$ cat src/rtl/frame_key_scheduler_if.sv
// frame_key_scheduler_if: host seed valid/ready handshake into the key scheduler
interface frame_key_scheduler_if #(
    parameter int KEY_W = 12
);
    logic [KEY_W-1:0] seed_in;
    logic             seed_valid;
    logic             seed_ready;
    logic             seed_rejected;

    modport master (output seed_in, seed_valid, input seed_ready, seed_rejected);
    modport slave  (input seed_in, seed_valid, output seed_ready, seed_rejected);
endinterface

$ cat src/rtl/frame_key_scheduler.sv
// frame_key_scheduler: per-frame LFSR reseed control with host seed holding register and frame timing checks
module frame_key_scheduler #(
    parameter int               KEY_W           = 12,
    parameter logic [KEY_W-1:0] DEFAULT_SEED    = 12'hACE,
    parameter int               LINES_PER_FRAME = 480,
    parameter int               LINE_W          = 10,
    parameter int               EPOCH_W         = 8
) (
    input  logic                       clk,
    input  logic                       reset,
    input  logic                       enable,
    input  logic                       i_vsync,
    input  logic                       i_href,
    frame_key_scheduler_if.slave       seed_bus,
    output logic                       lfsr_load,
    output logic [KEY_W-1:0]           lfsr_seed,
    output logic [EPOCH_W-1:0]         key_epoch,
    output logic [LINE_W-1:0]          line_count,
    output logic                       locked,
    output logic                       frame_err,
    output logic                       sync_err
);
    typedef enum logic [1:0] {IDLE, SYNC, LOAD, ACTIVE} state_t;

    state_t           state, state_nx;
    logic             vs_q, href_q, pend_full;
    logic [KEY_W-1:0] pend_seed;
    logic             vs_fall, href_rise, boundary, xfer, watching;

    assign vs_fall   = vs_q & ~i_vsync;
    assign href_rise = ~href_q & i_href;
    assign watching  = (state == SYNC) || (state == ACTIVE);
    assign boundary  = enable & vs_fall & watching;
    assign xfer      = seed_bus.seed_valid & ~pend_full;
    assign seed_bus.seed_ready = ~pend_full;

    // next state: disable wins, then a frame boundary, then the fixed IDLE->SYNC and LOAD->ACTIVE steps
    always_comb
        state_nx = !enable ? IDLE : boundary ? LOAD : (state == IDLE) ? SYNC : (state == LOAD) ? ACTIVE : state;

    // registered copies of the sync inputs for edge detection
    always_ff @(posedge clk or negedge reset) begin
        if (!reset) begin
            vs_q   <= 1'b0;
            href_q <= 1'b0;
        end else begin
            vs_q   <= i_vsync;
            href_q <= i_href;
        end
    end

    // FSM with registered reseed pulse, lock flag and frame timing checks
    always_ff @(posedge clk or negedge reset) begin
        if (!reset) begin
            state      <= IDLE;
            lfsr_load  <= 1'b0;
            locked     <= 1'b0;
            line_count <= '0;
            frame_err  <= 1'b0;
            sync_err   <= 1'b0;
        end else begin
            state     <= state_nx;
            lfsr_load <= state_nx == LOAD;
            locked    <= state_nx == ACTIVE;
            frame_err <= boundary && state == ACTIVE && line_count != LINE_W'(LINES_PER_FRAME);
            if (boundary)
                line_count <= '0;
            else if (enable && state == ACTIVE && href_rise && line_count != '1)
                line_count <= line_count + 1'b1;
            sync_err <= enable & (sync_err | (watching & i_href & i_vsync));
        end
    end

    // one-entry seed holding register; a held seed is committed only when entering LOAD
    always_ff @(posedge clk or negedge reset) begin
        if (!reset) begin
            pend_full              <= 1'b0;
            pend_seed              <= '0;
            lfsr_seed              <= DEFAULT_SEED;
            key_epoch              <= '0;
            seed_bus.seed_rejected <= 1'b0;
        end else begin
            seed_bus.seed_rejected <= xfer & (seed_bus.seed_in == '0);
            if (boundary && pend_full) begin
                lfsr_seed <= pend_seed;
                key_epoch <= key_epoch + 1'b1;
                pend_full <= 1'b0;
            end else if (xfer && seed_bus.seed_in != '0) begin
                pend_seed <= seed_bus.seed_in;
                pend_full <= 1'b1;
            end
        end
    end
endmodule

$ cat src/flat_wrapper.sv
// flat-port wrapper written by rule: the top's interface ports become plain ports
module frame_key_scheduler_flat 
#(
    parameter int               KEY_W           = 12,
    parameter logic [KEY_W-1:0] DEFAULT_SEED    = 12'hACE,
    parameter int               LINES_PER_FRAME = 480,
    parameter int               LINE_W          = 10,
    parameter int               EPOCH_W         = 8
)
  (clk, reset, enable, i_vsync, i_href, lfsr_load, lfsr_seed, key_epoch, line_count, locked, frame_err, sync_err, seed_bus_seed_in, seed_bus_seed_valid, seed_bus_seed_ready, seed_bus_seed_rejected);
  frame_key_scheduler_if #(.KEY_W(KEY_W)) seed_bus_i ();
  input  logic clk;
  input  logic reset;
  input  logic enable;
  input  logic i_vsync;
  input  logic i_href;
  output logic lfsr_load;
  output logic [KEY_W-1:0] lfsr_seed;
  output logic [EPOCH_W-1:0] key_epoch;
  output logic [LINE_W-1:0] line_count;
  output logic locked;
  output logic frame_err;
  output logic sync_err;
  input wire logic [$bits(seed_bus_i.seed_in)-1:0] seed_bus_seed_in;
  input wire logic [$bits(seed_bus_i.seed_valid)-1:0] seed_bus_seed_valid;
  output wire logic [$bits(seed_bus_i.seed_ready)-1:0] seed_bus_seed_ready;
  output wire logic [$bits(seed_bus_i.seed_rejected)-1:0] seed_bus_seed_rejected;
  assign seed_bus_i.seed_in = seed_bus_seed_in;
  assign seed_bus_i.seed_valid = seed_bus_seed_valid;
  assign seed_bus_seed_ready = seed_bus_i.seed_ready;
  assign seed_bus_seed_rejected = seed_bus_i.seed_rejected;
  frame_key_scheduler #(.KEY_W(KEY_W), .DEFAULT_SEED(DEFAULT_SEED), .LINES_PER_FRAME(LINES_PER_FRAME), .LINE_W(LINE_W), .EPOCH_W(EPOCH_W)) u_core (.clk(clk), .reset(reset), .enable(enable), .i_vsync(i_vsync), .i_href(i_href), .seed_bus(seed_bus_i), .lfsr_load(lfsr_load), .lfsr_seed(lfsr_seed), .key_epoch(key_epoch), .line_count(line_count), .locked(locked), .frame_err(frame_err), .sync_err(sync_err));
endmodule
$ cat config.mk
export PLATFORM = asap7
export DESIGN_NAME = frame_key_scheduler_flat
export DESIGN_NICKNAME = d
export VERILOG_FILES = /design/src/rtl/frame_key_scheduler_if.sv /design/src/rtl/frame_key_scheduler.sv /design/src/flat_wrapper.sv
export SDC_FILE = /design/constraint.sdc
export NUM_CORES = 1
export LEC_CHECK = 0
export ABC_AREA = 1
export BUFFER_PORTS_ARGS = -buffer_cell BUFx2_ASAP7_75t_R
export CAP_MARGIN = 20
export CORE_ASPECT_RATIO = 0.5
export CORE_UTILIZATION = 40
export CORNER = BC
export DETAILED_ROUTE_END_ITERATION = 16
export GPL_TIMING_DRIVEN = 0
export PLACE_DENSITY = 0.71
export SLEW_MARGIN = 20
export SYNTH_ARGS = -nofsm -noshare
export SYNTH_HDL_FRONTEND = slang
export SYNTH_SLANG_ARGS = --single-unit
$ cat constraint.sdc
# times in ps, capacitances in fF
create_clock -name clk -period 230 [get_ports clk]
set_input_delay 11.5 -clock clk [delete_from_list [all_inputs] [get_ports clk]]
set_output_delay 11.5 -clock clk [all_outputs]
set_load 3 [all_outputs]
==> run_results.csv, run 1 <==
group,metric,value,unit
status,status,"finished clean",
routing,drtIter0Drc,29,
worst_setup_path,cp_slowest_stage_delay,59,ps
finish,nets,419,
place,port-buffer-count,53,
worst_setup_path,slowest_stage,"DFFASRHQNx1",
finish,fillCellCount,507,
global_routing,grt_max_degree,53,
routing,wl_per_cell,1.462,um
timing,max_freq,5113,MHz
worst_setup_path,r2r-end,"u_core.line_count[7]",
power_and_ir_drop,ir_drop,4.003,mV
place,dpl.cell_count,408,
hold_path,min_path_type,"input pin to flip-flop",
routing,wl_m2,241,um
clock_network,htreeDepth,2,
finish,final_common_cell,"BUFx2",
timing,min_period,195.6,ps
clock_network,numCtsBuffers,5,
synth,syn_avg_cell_area,0.1503,sq um
power_and_ir_drop,power.total,1.087,mW
clock_network,clkTransAtPathRegs,22,ps
place,dp_hpwl,514.7,um
worst_setup_path,r2r_slack,34,ps
clock_network,cts_resized,0,
clock_network,numClockSinks,52,
routing,vias_per_cell,5.712,
timing,slew_viol_final,0,
die,rows,25,
routing,num_vias,2582,
place,placed_area,45.74,sq um
synth,synth_warnings,1,
clock_network,postCtsSetupRepairBufs,0,
finish,final_cell_mix,"BUFx2, NOR2x1, DFFASRHQNx1, TIEHIx1, INVx1",
synth,ys_ff_latch,52,
global_routing,gr-usage-all-layers,0.06160,
die,fp.dieW,15.82,um
die,die_h,8.909,um
synth,ys_seq_area_frac,0.5162,
finish,final-seq-area,19.71,sq um
global_routing,grt_pass1_wl,1.131,mm
global_routing,grt_pass1_vias,2610,
timing,setup_viol,0,
timing,timing.hold.ws,1.835,ps
clock_network,cts-root-buf,"BUFx4",
timing,finClkSkew,2.762,ps
finish,final_area,49.13,sq um
finish,syn2layout_area_growth,28.68,%
timing,timing.final.ws_setup,34.43,ps
routing,drc_errors,0,
clock_network,clk_latency,44,ps
worst_setup_path,crit_arrival,229,ps
finish,drive_above_1_share,0.3234,
die,coreArea,92.95,sq um
worst_setup_path,cp_max_fo,6,
worst_setup_path,worstReg2RegStart,"u_core.line_count[0]",
worst_setup_path,reg2reg_depth,6,
place,gp_congestion,0.5773,
synth,syn-cell-area,38.19,sq um
worst_setup_path,worst_setup_path_start_kind,"flip-flop",
clock_network,cts_tree,"built",
timing,min_period_over_period,0.8503,
timing,slew_headroom,0.3985,
finish,final_cells,452,
job,maxCapViolations,0,
power_and_ir_drop,power.density,22130,mW/mm^2
routing,wl_m4,48,um
timing,hold_viol_final,0,
routing,drtAntennaViolNets,0,
die,dieArea,140.9,sq um
worst_setup_path,path_class,"flip-flop to flip-flop",
clock_network,clockBufferDepth,2,
worst_setup_path,path_cells,"NOR2x2 > NAND2x2 > NOR2x2 > AOI21x1 > OAI21x1 > AOI21x1",
worst_setup_path,critPathLaunch,"u_core.line_count[0]",
timing,worst_pin_slew,192.5,ps
timing,rsz0062_at_grt,"no",
synth,synth.distinct_cells,24,
synth,synth_cells,254,
die,start_util,0.4108,
worst_setup_path,crit_path_end_kind,"flip-flop",
power_and_ir_drop,cellLeakagePower,22.53,nW
routing,firstDrtPassIters,2,
worst_setup_path,worst_ep_required_time,263,ps
routing,wl_m3,346,um
finish,multi_input_area,15.85,sq um
worst_setup_path,crit_end,"u_core.line_count[7]",
place,preCtsSetupSlack,34.00,ps
die,ios,54,
finish,fin_util,0.5286,
timing,setup-tns-final,0,ps
global_routing,grt_overflow,0,
routing,wl,661,um
finish,insertedDiodeCount,0,
## sequential cells by signal, summed over array words and instances, names as in the netlist
name and cells:
u_core.lfsr_seed 12, u_core.lfsr_load 1, u_core.href_q 1, u_core.sync_err 1
u_core.locked 1, u_core.vs_q 1, u_core.frame_err 1, u_core.pend_seed 12
u_core.state 2, u_core.key_epoch 8, u_core.seed_bus.seed_rejected 1, u_core.line_count 10
u_core.pend_full 1
## cells by family (layout without fill, tap and decap cells)
| kind of cell | Yosys count | after routing | synth area share |
|---|---|---|---|
| xor+xnor | 9 | 9 | 0.03818 |
| buf+inv | 49 | 146 | 0.06758 |
| simple gates | 97 | 97 | 0.2451 |
| compound gates | 46 | 46 | 0.1317 |
| other cells | 1 | 52 | 0.001145 |
| flops | 52 | 52 | 0.5162 |
## final cells by class
type                       instances  area share
clock inverter                     2    0.003858
timing repair buffer              89      0.1320
multi-input combinational        152      0.3226
tap                               50     0.02967
inverter                          43     0.03887
clock buffer                       6     0.01187
tie                               52     0.04629
sequential                        52      0.4012
buffer                             6     0.01365
## synth_stat cells
master	number	share of area
AND2x2	11	0.025
OAI21x1	8	0.024
BUFx2	2	0.0038
AO21x1	14	0.032
NAND2x1	16	0.037
BUFx3	3	0.0069
AND4x1	3	0.0080
XOR2x2	8	0.034
XOR2x1	1	0.0046
NAND2x2	2	0.0076
BUFx12f	1	0.0069
AOI21x1	21	0.064
OA21x2	1	0.0027
NOR2x2	3	0.011
OAI22x1	1	0.0038
NOR2x1	54	0.12
TIEHIx1	1	0.0011
INVx1	41	0.047
INVx2	2	0.0031
AND5x1	1	0.0031
NOR3x1	3	0.013
NAND3x1	4	0.017
AOI211x1	1	0.0046
DFFASRHQNx1	52	0.52
## worst min-delay path by stage
stage / start / to / cells after the start
3_5_place_dp: i_href / u_core.href_q / 1
3_3_place_gp: i_href / u_core.href_q / 1
2_1_floorplan: reset / u_core.lfsr_seed[11] / 0
6_report: i_vsync / u_core.vs_q / 4
4_1_cts: seed_bus_seed_in[1] / u_core.seed_bus.seed_rejected / 4
5_1_grt: seed_bus_seed_in[0] / u_core.seed_bus.seed_rejected / 4
## report_power, final
part / internal [mW] / switching, mW / leakage [nW]
clock network: 0.0647 / 0.114 / 0.571
registers: 0.440 / 0.0761 / 5.91
logic: 0.172 / 0.220 / 16.0
total: 0.677 / 0.410 / 22.5
## layer usage
| layer | vias up | part of all wire | track usage |
|---|---|---|---|
| M7 | - | 0 | 0 |
| M6 | 0 | 0 | 0 |
| M5 | 0 | 0.036 | 0.01836 |
| M4 | 39 | 0.073 | 0.01967 |
| M3 | 120 | 0.52 | 0.1336 |
| M2 | 1407 | 0.36 | 0.1268 |
| M1 | 1016 | - | - |
## what timing repair did
| item | in CTS | in global routing |
|---|---|---|
| hold endpoints to repair | 19 | 9 |
| endpoints found under the setup margin | 0 | 0 |
| hold buffers | 34 | 2 |
## critical path, delay by kind of cell (launching register included)
kind / cells / cell delay (ps)
AO/OA/AOI/OAI: 3 / 56
AND/OR/NAND/NOR: 3 / 66
flip-flops: 1 / 59
Power figures use the tool's default switching activity.
==> run 2: changes to the inputs <==
CELL_PAD_IN_SITES_DETAIL_PLACEMENT = 1   (was not set)
CELL_PAD_IN_SITES_GLOBAL_PLACEMENT = 1   (was not set)
PLACE_DENSITY = 0.83   (was 0.71)
==> run_results.csv, run 2 (same netlist as run 1, synthesis figures left out) <==
group,metric,value,unit
finish,drive_above_1_share,0.3217,
timing,worst_pin_slew,188.9,ps
global_routing,grt_pass1_wl,1.247,mm
place,dp_hpwl,561.1,um
die,fp.dieW,15.82,um
routing,drc_errors,0,
worst_setup_path,worst_ep_required_time,263,ps
finish,fin_util,0.5297,
power_and_ir_drop,ir_drop,4.878,mV
routing,wl,729,um
die,coreArea,92.95,sq um
clock_network,cts-root-buf,"BUFx4",
global_routing,grt_overflow,0,
die,start_util,0.4108,
timing,rsz0062_at_grt,"no",
clock_network,cts_resized,0,
timing,setup-tns-final,0,ps
clock_network,clkTransAtPathRegs,23,ps
timing,setup_viol,0,
finish,insertedDiodeCount,0,
finish,syn2layout_area_growth,28.94,%
place,gp_congestion,0.5766,
clock_network,clockBufferDepth,2,
worst_setup_path,slowest_stage,"DFFASRHQNx1",
job,maxCapViolations,0,
status,status,"finished clean",
clock_network,numCtsBuffers,5,
routing,wl_m2,264,um
die,ios,54,
hold_path,min_path_type,"input pin to flip-flop",
finish,final_cell_mix,"BUFx2, NOR2x1, DFFASRHQNx1, TIEHIx1, INVx1",
timing,slew_headroom,0.4098,
worst_setup_path,crit_arrival,229,ps
routing,drtIter0Drc,46,
worst_setup_path,path_delay_family,"simple AND/OR/NAND/NOR gates",
timing,min_period_over_period,0.8556,
clock_network,clk_latency,44,ps
routing,drtAntennaViolNets,0,
timing,hold_viol_final,0,
die,rows,25,
finish,final_common_cell,"BUFx2",
clock_network,cts_tree,"built",
worst_setup_path,worst-path-buf-inv,0,
worst_setup_path,cp_slowest_stage_delay,59,ps
global_routing,grt_max_degree,53,
routing,wl_per_cell,1.616,um
clock_network,htreeDepth,2,
worst_setup_path,path_class,"flip-flop to flip-flop",
worst_setup_path,cp_max_fo,6,
routing,firstDrtPassIters,4,
global_routing,gr-usage-all-layers,0.06881,
finish,reg_top3,"u_core.lfsr_seed x12, u_core.pend_seed x12, u_core.line_count x10",
worst_setup_path,path_cells,"NOR2x2 > NAND2x2 > NOR2x2 > AOI21x1 > OAI21x1 > AOI21x1",
worst_setup_path,worst_setup_path_start_kind,"flip-flop",
routing,wl_m4,51,um
timing,min_period,196.8,ps
global_routing,grt_pass1_vias,2673,
clock_network,postCtsSetupRepairBufs,0,
place,port-buffer-count,53,
routing,vias_per_cell,5.712,
timing,slew_viol_final,0,
routing,wl_m3,384,um
finish,final-seq-area,19.71,sq um
clock_network,numClockSinks,52,
timing,finClkSkew,3.435,ps
power_and_ir_drop,power.density,22670,mW/mm^2
finish,multi_input_area,15.85,sq um
power_and_ir_drop,cellLeakagePower,22.69,nW
timing,max_freq,5082,MHz
worst_setup_path,crit_path_end_kind,"flip-flop",
finish,nets,418,
die,dieArea,140.9,sq um
die,die_h,8.909,um
routing,num_vias,2576,
finish,fillCellCount,660,
run 2: changes by cell type in the layout (fill, tap and decap cells not counted):
| cell | change |
|---|---|
| BUFx2 | -2 |
| INVx4 | -1 |
| BUFx12 | +1 |
| INVx5 | +1 |
run 2: path summary, 6_finish.rpt:
check	cells past startpoint	slack, ps	start	endpoint
max	6	33	u_core.line_count[0]	u_core.line_count[7]
max in group asynchronous	2	145	reset	u_core.lfsr_seed[7]
min	5	2	seed_bus_seed_in[9]	u_core.pend_seed[9]
min in group asynchronous	2	6	reset	u_core.line_count[5]
max reg2reg	6	33	u_core.line_count[0]	u_core.line_count[7]
min reg2reg	1	39	u_core.line_count[8]	u_core.line_count[8]
run 2: timing repair:
| action | 4_1_cts | 5_1_grt |
|---|---|---|
| endpoints found under the hold margin | 19 | 9 |
| hold buffers | 34 | 1 |
| endpoints found under the setup margin | 0 | 0 |
run 2: layout make-up:
| cell class | instances | share of cell area |
|---|---|---|
| clock inverter | 2 | 0.004146 |
| tap | 50 | 0.02961 |
| buffer | 6 | 0.01362 |
| sequential | 52 | 0.4004 |
| timing repair buffer | 88 | 0.1303 |
| tie | 52 | 0.04619 |
| inverter | 43 | 0.03879 |
| multi-input combinational | 152 | 0.3219 |
| clock buffer | 6 | 0.01510 |
run 2: routing by layer:
layer,share of wire,GRT usage,vias up
M7,0,0,-
M6,0,0,0
M5,0.038,0.01591,0
M4,0.070,0.02501,33
M3,0.53,0.1547,122
M2,0.36,0.1362,1408
M1,-,-,1013
run 2: worst reg2reg max path, delay by kind of cell, from the launching register on:
| family | cells | stage delay, ps |
|---|---|---|
| simple gates | 3 | 67 |
| compound gates | 3 | 59 |
| flops | 1 | 59 |
run 2: report_power, final:
group	internal (mW)	switching, mW
sequential	0.440	0.0763
clock	0.0893	0.116
combinational	0.172	0.222
run 2: through the flow:
| stage | worst slack [ps] | power (mW) | hold WS (ps) | instance area (sq um) | instances |
|---|---|---|---|---|---|
| finish | 33.21 | 1.116 | 1.921 | 49.24 | 451 |
| CTS | 33.72 | 1.124 | 0.8807 | 49.16 | 450 |
| global route | 27.34 | 1.154 | 0.6913 | 49.24 | 451 |
| detailed placement | 35.34 | 0.9125 | 13.67 | 45.74 | 408 |
| floorplan | 49.77 | 0.7893 | -14.29 | 40.42 | 305 |
| global placement | 38.37 | 0.9026 | 13.60 | 45.74 | 408 |
